**config.mk**
```make
export PLATFORM = asap7
export DESIGN_NAME = counter_4b
export DESIGN_NICKNAME = d
export VERILOG_FILES = /design/src/rtl/counter_4b.sv
export SDC_FILE = /design/constraint.sdc
export NUM_CORES = 1
export LEC_CHECK = 0
export BUFFER_PORTS_ARGS = -buffer_cell BUFx2_ASAP7_75t_R
export CORE_AREA = 1 1 5.1 5.3
export CORNER = WC
export DETAILED_ROUTE_END_ITERATION = 10
export DIE_AREA = 0 0 6.1 6.3
export HOLD_SLACK_MARGIN = 5.0
export PLACE_DENSITY_LB_ADDON = 0.12
export RECOVER_POWER = 50
export SYNTH_ARGS = -nofsm -noshare
export SYNTH_HDL_FRONTEND = slang
export SYNTH_SLANG_ARGS = --single-unit
```
**constraint.sdc**
```tcl
# times in ps, capacitances in fF
create_clock -name clk -period 316 [get_ports clk]
set_input_delay 63.2 -clock clk [delete_from_list [all_inputs] [get_ports clk]]
set_output_delay 63.2 -clock clk [all_outputs]
set_load 2 [all_outputs]
```
**src/rtl/counter_4b.sv**
```systemverilog
// Free-running 4-bit synchronous up-counter with a terminal-count ripple carry.
// Optional decade (0..9) mode when COUNTER_4B_DECADE_EN is defined.
module counter_4b #(
  parameter logic [3:0] RESET_VALUE = 4'b0000
) (
  input  logic clk,
  input  logic rst,
  output logic Qa,
  output logic Qb,
  output logic Qc,
  output logic Qd,
  output logic Rc
);

  logic [3:0] count_q;
  logic [3:0] count_d;
  logic [3:0] toggle;

  // Synchronous T-flip-flop chain: each bit toggles when all lower bits are 1.
  always_comb begin
    toggle  = {&count_q[2:0], &count_q[1:0], count_q[0], 1'b1};
    count_d = count_q ^ toggle;
`ifdef COUNTER_4B_DECADE_EN
    // 9 wraps to 0; illegal states 10..15 also recover to 0 on the next edge.
    if (count_q >= 4'd9) begin
      count_d = 4'd0;
    end
`endif
  end

  always_ff @(posedge clk or posedge rst) begin
    if (rst) begin
      count_q <= RESET_VALUE;
    end else begin
      count_q <= count_d;
    end
  end

  assign {Qd, Qc, Qb, Qa} = count_q;

`ifdef COUNTER_4B_DECADE_EN
  assign Rc = count_q[3] & count_q[0];
`else
  assign Rc = &count_q;
`endif

endmodule

```
==> summary.md, run 1 <==
| Metric | Value |
|---|---|
| Total detailed-routing wirelength | 43 µm |
| Cell chosen for the clock root | BUFx2_ASAP7_75t_R |
| Cell type contributing the most total cell area after synthesis | DFFASRHQNx1_ASAP7_75t_R |
| Floorplan row count | 15 |
| Final number of max-transition violations | 0 |
| Number of remaining DRC errors | 0 |
| Largest net degree at the start of global routing | 5 |
| Most common library cell in the layout ignoring fill and taps | BUFx2_ASAP7_75t_R |
| Routability congestion estimate from global placement | 0.457 |
| Setup repair after global routing missed its margin | true |
| Crit Reg-Reg Endpoint | count_q[3] |
| Final design instance area without fill | 4.46 µm² |
| Via Count | 186 |
| Clock slew at the register clock pins of the worst setup and hold paths | 15 ps |
| Worst setup skew after layout | 1.10 ps |
| Worst EP arrival | 247 ps |
| Endpoint kind of the worst setup timing path | output port |
| Initial cell density of the core | 15.2% |
| Area after DPL | 4.16 µm² |
| Required arrival time at the worst endpoint | 253 ps |
| Number of top-level pins | 7 |
| Die width | 6.10 µm |
| Worst Max-Slew Pin Slew | 53.9 ps |
| Most used cells in the layout excluding fill and tap cells | BUFx2_ASAP7_75t_R (12), INVx1_ASAP7_75t_R (5), DFFASRHQNx1_ASAP7_75t_R (4), TIEHIx1_ASAP7_75t_R (4) |
| Clock tree from TritonCTS | done |
| Detail Route M3 WL | 17 µm |
| M4 Wirelength | 8 µm |
| Vertical die dimension | 6.30 µm |
| Initial drt markers | 0 |
| Number of nets at the end of the flow | 36 |
| Number of detailed-route iterations in the first pass | 1 |
| Number of max-capacitance violations reported | 0 |
| Power density over cell area | 4550 nW/µm² |
| Combined area of all synthesized cells | 2.49 µm² |
| H-tree depth | 1 |
| Startpoint of the lowest-slack register-to-register path | count_q[2] |
| Later-pin clock latency in the skew report | 49 ps |
| Final-report setup violation count | 0 |
| Area contributors post-synth | DFFASRHQNx1_ASAP7_75t_R (61%), INVx1_ASAP7_75t_R (8.8%), XNOR2x1_ASAP7_75t_R (7.0%) |
| Antenna cells | 0 |
| Type of the most critical hold path | primary input to async pin |
| Critical Path Fanout Max | 2 |
| IO buf count | 6 |
| Worst-case clock buffer depth | 2 |
| Vias in the first global route | 198 |
| Part of the cycle the worst path needs | 98.3% |
| Remaining max-slew budget at the tightest pin | 83.1% |
| Post-Synthesis Mean Instance Area | 0.156 µm² |
| Residual antenna-violating net count after detailed routing | 0 |
| Max Clock Freq | 3220 MHz |
| Share of final-layout standard cells stronger than drive strength 1 | 46.9% |
| Leading registers by flop count | count_q (4) |
| First-pass GRT wire length | 78 µm |
| Total Routing Usage GR | 1.87% |
| Number of warnings reported in the yosys synthesis log | 1 |
| Number of cell instances on the worst register-to-register path | 3 |
| Die area | 38.4 µm² |
| Fillers | 93 |
| Routed wire length per instance | 0.694 µm |
| Portion of synthesized cell area occupied by the leading cell type | 60.8% |
| Type of the worst setup path | register to output port |
| Cell count after synthesis | 16 |
| Std-Cell Core Area | 16.4 µm² |
| Grt ovf | 0 |
| Slack of the worst reg-to-reg path | 78 ps |
| Top register by number of flip-flops | count_q |
| Clock Sinks | 4 |
| Final critical path time including I/O delays and setup | 311 ps |
| Total count of hold-check failures in the final report | 0 |
| Number of distinct standard cells referenced by the synthesized netlist | 9 |
| Startpoint types | register |
| Syn-to-layout area delta | 79.0% |
| Peak supply drop | 0.000922 V |
| HPWL Detailed | 35.9 µm |
| Largest register FFs | 4 |
| M2 wire length | 16 µm |
| Leakage power | 0.0498 µW |
| Sequential fraction of the synthesis area | 60.8% |
| #FFs+latches synth | 4 |
| Result of the run | finished, final reports clean |
| Hold Buf Count CTS | 0 |
| Mean number of vias per cell | 3.00 |
| Worst hold margin | 24.7 ps |
| CTS buffer count | 3 |
==> cell families after synthesis <==
| family | Yosys count | synth area share [%] |
|---|---|---|
| flip-flops | 4 | 60.8 |
| other | 1 | 1.75 |
| AO/OA/AOI/OAI | 1 | 4.68 |
| AND/OR/NAND/NOR | 3 | 10.5 |
| XOR/XNOR | 2 | 13.5 |
| buffers and inverters | 5 | 8.77 |
==> per-stage QoR <==
stage	std cells	setup TNS [ps]	total power, µW	utilization [%]	setup slack [ps]
final	62	0	20.3	27.2	5.43
after global routing	62	-3.74	21.1	27.2	-3.74
after CTS	62	0	20.5	27.1	1.41
after detailed placement	58	0	8.53	25.3	44.8
after global placement	58	0	8.52	25.3	45.2
after floorplan	19	0	8.30	-	46.6
==> cell type report <==
| type | count | area [µm²] | area share (%) |
|---|---|---|---|
| clock buffers | 3 | 0.219 | 4.90 |
| inverters | 5 | 0.219 | 4.90 |
| multi-input cells | 6 | 0.714 | 16.0 |
| flip-flops and latches | 4 | 1.52 | 34.0 |
| well taps | 30 | 0.875 | 19.6 |
| tie cells | 4 | 0.175 | 3.92 |
| repair buffers | 10 | 0.744 | 16.7 |
==> timing repair <==
item / CTS / global route
setup buffers: 1 / 0
pin swaps: 1 / 1
resized for setup: 0 / 1
setup endpoints to repair: 1 / 1
==> routing by layer <==
layer	vias to the layer above	share of wire, %	GRT usage [%]
M5	0	0	0.326
M3	10	40	2.93
M1	71	-	-
M4	4	19	3.44
M6	0	0	0
M2	101	37	2.87
M7	-	0	0
==> where the power goes <==
part	switching (µW)	internal, µW	leakage (µW)	total (µW)
clock	4.45	7.42	0.00283	11.9
combinational	0.519	0.152	0.0383	0.708
sequential	0	7.70	0.00870	7.71
==> how the worst max path moves through the flow <==
stage | end | startpoint | slack, ps | depth (start not counted)
6_report | Rc | count_q[2] | 5 | 3
5_1_grt | Rc | count_q[2] | -4 | 3
4_1_cts | Rc | count_q[2] | 1 | 3
3_5_place_dp | Rc | count_q[2] | 45 | 3
3_3_place_gp | Rc | count_q[2] | 45 | 3
2_1_floorplan | Rc | count_q[0] | 47 | 2
==> synthesized netlist by cell type <==
cell	number
TIEHIx1_ASAP7_75t_R	1
DFFASRHQNx1_ASAP7_75t_R	4
OAI21x1_ASAP7_75t_R	1
OR3x1_ASAP7_75t_R	1
XNOR2x1_ASAP7_75t_R	1
INVx1_ASAP7_75t_R	5
NOR2x1_ASAP7_75t_R	1
AND2x2_ASAP7_75t_R	1
XOR2x2_ASAP7_75t_R	1
==> critical path, cell delays in order, from the launching register on <==
cell	delay, ps
DFFASRHQNx1_ASAP7_75t_R	93
OR3x1_ASAP7_75t_R	57
NOR2x1_ASAP7_75t_R	18
BUFx3_ASAP7_75t_R	29
Power figures use the tool's default switching activity.
==> inputs of run 2 (changes only) <==
--- a/config.mk
+++ b/config.mk
@@ -5,6 +5,7 @@
 export SDC_FILE = /design/constraint.sdc
 export NUM_CORES = 1
 export LEC_CHECK = 0
+export ABC_AREA = 1
 export BUFFER_PORTS_ARGS = -buffer_cell BUFx2_ASAP7_75t_R
 export CORE_AREA = 1 1 5.1 5.3
 export CORNER = WC
==> run 2 against run 1 <==
Net effect:
- register-to-register slack lost 27 ps
- wire length grew 7.0%
- setup slack lost 0.18 ps
==> summary.md, run 2 <==
| Metric | Value |
|---|---|
| Portion of synthesized cell area occupied by the leading cell type | 50.2% |
| Slowest cell on crit path | DFFASRHQNx1_ASAP7_75t_R |
| HPWL Detailed | 39.6 µm |
| Worst hold margin | 24.4 ps |
| Worst setup skew after layout | 2.39 ps |
| Via Count | 208 |
| Final number of max-transition violations | 0 |
| Part of the cycle the worst path needs | 98.3% |
| Cell mode on critical path | BUFx2_ASAP7_75t_R |
| Final total power | 20.2 µW |
| Routed wire length per instance | 0.708 µm |
| Clock slew at the register clock pins of the worst setup and hold paths | 15 ps |
| Most frequently used flop master after synthesis | DFFASRHQNx1_ASAP7_75t_R |
| Number of warnings reported in the yosys synthesis log | 1 |
| Largest net degree at the start of global routing | 5 |
| Type of the worst setup path | register to output port |
| Worst Max-Slew Pin Slew | 59.3 ps |
| Endpoint kind of the worst setup timing path | output port |
| Leakage power | 0.0638 µW |
| Post-synthesis async set-or-reset flop share | 100% |
| Most used cells in the layout excluding fill and tap cells | BUFx2_ASAP7_75t_R (11), DFFASRHQNx1_ASAP7_75t_R (4), TIEHIx1_ASAP7_75t_R (4) |
| Hold Buf Count CTS | 0 |
| Total detailed-routing wirelength | 46 µm |
| Final critical path time including I/O delays and setup | 311 ps |
| Number of distinct standard cells referenced by the synthesized netlist | 11 |
| Final design instance area without fill | 5.09 µm² |
| Vias in the first global route | 210 |
| Cell chosen for the clock root | BUFx2_ASAP7_75t_R |
| Initial cell density of the core | 18.4% |
| Number of top-level pins | 7 |
| IO buf count | 6 |
| Setup repair after global routing missed its margin | true |
| Startpoint types | register |
| Number of remaining DRC errors | 0 |
| Leading registers by flop count | count_q (4) |
| Result of the run | finished, final reports clean |
| Syn-to-layout area delta | 68.6% |
| Library cell with the highest instance count after synthesis | DFFASRHQNx1_ASAP7_75t_R |
| Number of max-capacitance violations reported | 0 |
| First-pass GRT wire length | 76 µm |
| CTS buffer count | 3 |
| Cell count after synthesis | 18 |
| Sequential fraction of the synthesis area | 50.2% |
| Slowest cell delay on critical path | 103 ps |
| Cell type contributing the most total cell area after synthesis | DFFASRHQNx1_ASAP7_75t_R |
| Combined area of all synthesized cells | 3.02 µm² |
| Area after DPL | 4.61 µm² |
| Top register by number of flip-flops | count_q |
| Startpoint of the lowest-slack register-to-register path | count_q[0] |
| Sequence of cells on the critical path | BUFx2 -> INVx4 -> BUFx2 |
| Residual antenna-violating net count after detailed routing | 0 |
| Remaining max-slew budget at the tightest pin | 81.5% |
| Total Routing Usage GR | 1.87% |
| Area contributors post-synth | DFFASRHQNx1_ASAP7_75t_R (50%), XOR2x2_ASAP7_75t_R (11%), NAND2x2_ASAP7_75t_R (9.7%) |
| Number of detailed-route iterations in the first pass | 1 |
| Final-report setup violation count | 0 |
| Type of the most critical hold path | primary input to async pin |
| Max Clock Freq | 3220 MHz |
| Die width | 6.10 µm |
| Share of final-layout standard cells stronger than drive strength 1 | 65.7% |
| Vertical die dimension | 6.30 µm |
| Die area | 38.4 µm² |
| Post-Synthesis Mean Instance Area | 0.168 µm² |
| Worst EP arrival | 248 ps |
| Std-Cell Core Area | 16.4 µm² |
| Most common library cell in the layout ignoring fill and taps | BUFx2_ASAP7_75t_R |
| Peak supply drop | 0.000472 V |
| Power density over cell area | 3970 nW/µm² |
| Floorplan row count | 15 |
| Later-pin clock latency in the skew report | 50 ps |
| #FFs+latches synth | 4 |
| Initial drt markers | 0 |
| Mean number of vias per cell | 3.20 |
| Clock Sinks | 4 |
| Critical path launch point | count_q[0] |
| Critical Path Fanout Max | 2 |
| Total count of hold-check failures in the final report | 0 |
| Clock tree from TritonCTS | done |
| Largest register FFs | 4 |
| Antenna cells | 0 |
| Post-synth top cells | DFFASRHQNx1_ASAP7_75t_R (4), INVx2_ASAP7_75t_R (2), INVx4_ASAP7_75t_R (2), NAND2x2_ASAP7_75t_R (2), XOR2x2_ASAP7_75t_R (2) |
| Number of nets at the end of the flow | 39 |
| Grt ovf | 0 |
| Kind of cell adding the most delay to the critical path | flip-flops |
| Routability congestion estimate from global placement | 0.457 |
| Worst-case clock buffer depth | 2 |
| Required arrival time at the worst endpoint | 253 ps |
| Number of buffers and inverters on the critical path | 3 |
| H-tree depth | 1 |
## run 2: cell types whose count changed after synthesis, moves of 2 or more
cell,change
INVx4_ASAP7_75t_R,+2
INVx1_ASAP7_75t_R,-4
INVx2_ASAP7_75t_R,+2
NAND2x2_ASAP7_75t_R,+2
## run 2: worst reg2reg max path, stage by stage, from the launching register on
cell	delay [ps]
DFFASRHQNx1_ASAP7_75t_R	103
BUFx2_ASAP7_75t_R	49
BUFx2_ASAP7_75t_R	35
XOR2x2_ASAP7_75t_R	48
## run 2: worst paths after layout
check,endpoint,depth (start not counted),slack [ps]
max,Qa,3,5
min,count_q[1],2,24
max reg2reg,count_q[1],3,52
min reg2reg,count_q[3],3,113
max in group asynchronous,count_q[2],2,275
min in group clk,count_q[3],3,113
## run 2: kinds of logic (layout without fill, tap and decap cells)
logic type / Yosys count / count (layout) / synth area share, %
buffers and inverters: 5 / 19 / 11.1
and+or+nand+nor: 5 / 5 / 22.7
AOI/OAI and AO/OA: 1 / 1 / 3.86
xor gates and xnor gates: 2 / 2 / 10.6
other: 1 / 4 / 1.45
DFF: 4 / 4 / 50.2
## run 2: area by class of cell
type                       instances  area (µm²)
clock buffer                       3       0.219
fill                              88        11.3
inverter                           5       0.335
multi-input combinational          8        1.12
sequential                         4        1.52
tap                               30       0.875
tie                                4       0.175
timing repair buffer              11       0.846
## run 2: routing by layer
metal / GRT usage, % / vias up / wire (µm)
M4: 1.49 / 8 / 7
M3: 3.09 / 13 / 19
M7: 0 / - / 0
M5: 1.96 / 0 / 2
M1: - / 81 / -
M6: 0 / 0 / 0
M2: 2.88 / 106 / 16
## run 2: stage by stage
stage	setup TNS (ps)	worst slack, ps	utilization, %	std cells
detailed placement	0	48.7	28.1	59
global route	-4.46	-2.50	31.0	65
CTS	0	0.0802	30.4	64
finish	0	5.25	31.0	65
floorplan	0	48.4	-	21
global placement	0	52.2	28.1	59
## run 2: what timing repair did
item	4_1_cts	5_1_grt
setup buffers	2	1
gates resized for setup	1	3
endpoints found under the setup margin	2	3
cloned	0	0
## run 2: report_power, final
group	switching, µW	internal [µW]
clock	4.35	7.42
sequential	0	7.70
combinational	0.515	0.152
total	4.86	15.3
==> inputs of run 3 (changes only) <==
--- a/config.mk
+++ b/config.mk
@@ -13,7 +13,6 @@
 export DIE_AREA = 0 0 6.1 6.3
 export HOLD_SLACK_MARGIN = 5.0
 export PLACE_DENSITY_LB_ADDON = 0.12
-export RECOVER_POWER = 50
 export SYNTH_ARGS = -nofsm -noshare
 export SYNTH_HDL_FRONTEND = slang
 export SYNTH_SLANG_ARGS = --single-unit
==> run 3 against run 2 <==
Net effect:
- setup slack better by 1.4 ps
- die area unchanged
- flip-flop and latch count stayed put
- register-to-register slack improved by 5 ps
- sequential share of layout area decreased by 0.085 points
- wire length unchanged
- critical path depth did not move
- non-clock buffer count is the same
- final cell count is the same
- count of clock-buffer cells in the layout unchanged
- largest cell class unchanged
- largest power group unchanged
==> summary.md, run 3 (same netlist as run 2, synthesis figures left out) <==
| Metric | Value |
|---|---|
| Later-pin clock latency in the skew report | 50 ps |
| Clock tree from TritonCTS | done |
| Largest net degree at the start of global routing | 5 |
| Highest-utilization routing layer at the global route stage | M3 |
| Top register by number of flip-flops | count_q |
| Most common library cell in the layout ignoring fill and taps | BUFx2_ASAP7_75t_R |
| Power density over cell area | 3960 nW/µm² |
| Initial cell density of the core | 18.4% |
| Number of remaining DRC errors | 0 |
| Die area | 38.4 µm² |
| Most used cells in the layout excluding fill and tap cells | BUFx2_ASAP7_75t_R (10), DFFASRHQNx1_ASAP7_75t_R (4), TIEHIx1_ASAP7_75t_R (4), BUFx3_ASAP7_75t_R (4) |
| Leakage power | 0.0649 µW |
| First-pass GRT wire length | 76 µm |
| Part of the cycle the worst path needs | 97.9% |
| Hold Buf Count CTS | 0 |
| HPWL Detailed | 39.6 µm |
| Final critical path time including I/O delays and setup | 309 ps |
| Vias in the first global route | 210 |
| M3 Track Usage GR | 3.09% |
| Leading registers by flop count | count_q (4) |
| Total detailed-routing wirelength | 46 µm |
| Number of top-level pins | 7 |
| M2 wire length | 16 µm |
| Clock slew at the register clock pins of the worst setup and hold paths | 15 ps |
| Critical Path Fanout Max | 3 |
| Result of the run | finished, final reports clean |
| H-tree depth | 1 |
| Mean number of vias per cell | 3.20 |
| Worst setup skew after layout | 2.39 ps |
| Grt ovf | 0 |
| Routing usage on M2 | 2.88% |
| Startpoint types | register |
| Vertical die dimension | 6.30 µm |
| CTS buffer count | 3 |
| Peak supply drop | 0.000472 V |
| Final instance count without filler cells | 65 |
| M4 routing resource usage after global routing | 1.49% |
| Total count of hold-check failures in the final report | 0 |
| Number of nets at the end of the flow | 39 |
| Syn-to-layout area delta | 69.1% |
| Floorplan row count | 15 |
| Worst Max-Slew Pin Slew | 59.3 ps |
| Largest register FFs | 4 |
| Detail Route M3 WL | 19 µm |
| Type of the worst setup path | register to output port |
| Clock Sinks | 4 |
| M4 Wirelength | 7 µm |
| Endpoint kind of the worst setup timing path | output port |
| Antenna cells | 0 |
| Count of placed standard cells including taps | 59 |
| Remaining max-slew budget at the tightest pin | 81.5% |
| Required arrival time at the worst endpoint | 253 ps |
| Via Count | 208 |
| Total Routing Usage GR | 1.87% |
| Die width | 6.10 µm |
| Share of final-layout standard cells stronger than drive strength 1 | 65.7% |
| Number of max-capacitance violations reported | 0 |
| Std-Cell Core Area | 16.4 µm² |
| Residual antenna-violating net count after detailed routing | 0 |
| Initial drt markers | 0 |
| Worst EP arrival | 246 ps |
| Setup repair after global routing missed its margin | true |
| Final total power | 20.2 µW |
| Worst-case clock buffer depth | 2 |
| Routability congestion estimate from global placement | 0.457 |
| Final number of max-transition violations | 0 |
| Max Clock Freq | 3230 MHz |
| Routed wire length per instance | 0.708 µm |
| Type of the most critical hold path | primary input to async pin |
| Cell chosen for the clock root | BUFx2_ASAP7_75t_R |
| IO buf count | 6 |
| Number of detailed-route iterations in the first pass | 1 |
| Final-report setup violation count | 0 |
-- run 3: repair_timing --
item                       4_1_cts  5_1_grt
pin swaps                        0        0
hold endpoints to repair         0        0
setup endpoints to repair        2        3
gates resized for setup          1        3
setup buffers                    2        1
-- run 3: worst max-delay path, cell delays in order, from the launching register on --
cell and delay (ps):
DFFASRHQNx1_ASAP7_75t_R 102, INVx2_ASAP7_75t_R 27, AND3x1_ASAP7_75t_R 40, BUFx3_ASAP7_75t_R 29
-- run 3: area by class of cell --
type	count	area, µm²
flip-flops and latches	4	1.52
well taps	30	0.875
tie cells	4	0.175
inverters	5	0.335
clock buffers	3	0.219
repair buffers	11	0.860
multi-input cells	8	1.12
fillers	87	11.3
-- run 3: worst paths after layout --
check	from	to	slack (ps)	cells past startpoint
max	count_q[3]	Rc	7	3
min	rst	count_q[1]	24	2
max reg2reg	count_q[0]	count_q[1]	56	3
min reg2reg	count_q[3]	count_q[3]	113	3
max in group asynchronous	rst	count_q[2]	275	2
min in group clk	count_q[3]	count_q[3]	113	3
-- run 3: per-layer routing --
layer	vias up	share of wire, %
M2	106	35
M1	81	-
M3	13	41
M4	8	15
M5	0	4.3
M7	-	0
M6	0	0
-- run 3: report_power, final --
part / total (µW) / leakage [µW] / internal, µW / switching, µW
registers: 7.71 / 0.00870 / 7.70 / 0
logic: 0.720 / 0.0534 / 0.152 / 0.515
clock network: 11.8 / 0.00283 / 7.42 / 4.35
total: 20.2 / 0.0649 / 15.3 / 4.86
-- run 3: stage by stage --
| stage | utilization (%) | TNS, ps | hold slack [ps] | worst slack [ps] | area (µm²) |
|---|---|---|---|---|---|
| finish | 31.1 | 0 | 24.4 | 6.69 | 5.10 |
| global route | 31.1 | -2.50 | 25.0 | -2.50 | 5.10 |
| CTS | 30.4 | 0 | 24.4 | 0.0802 | 4.99 |
| detailed placement | 28.1 | 0 | 77.7 | 48.7 | 4.61 |
| global placement | 28.1 | 0 | 76.9 | 52.2 | 4.61 |
| floorplan | - | 0 | 47.8 | 48.4 | 3.15 |
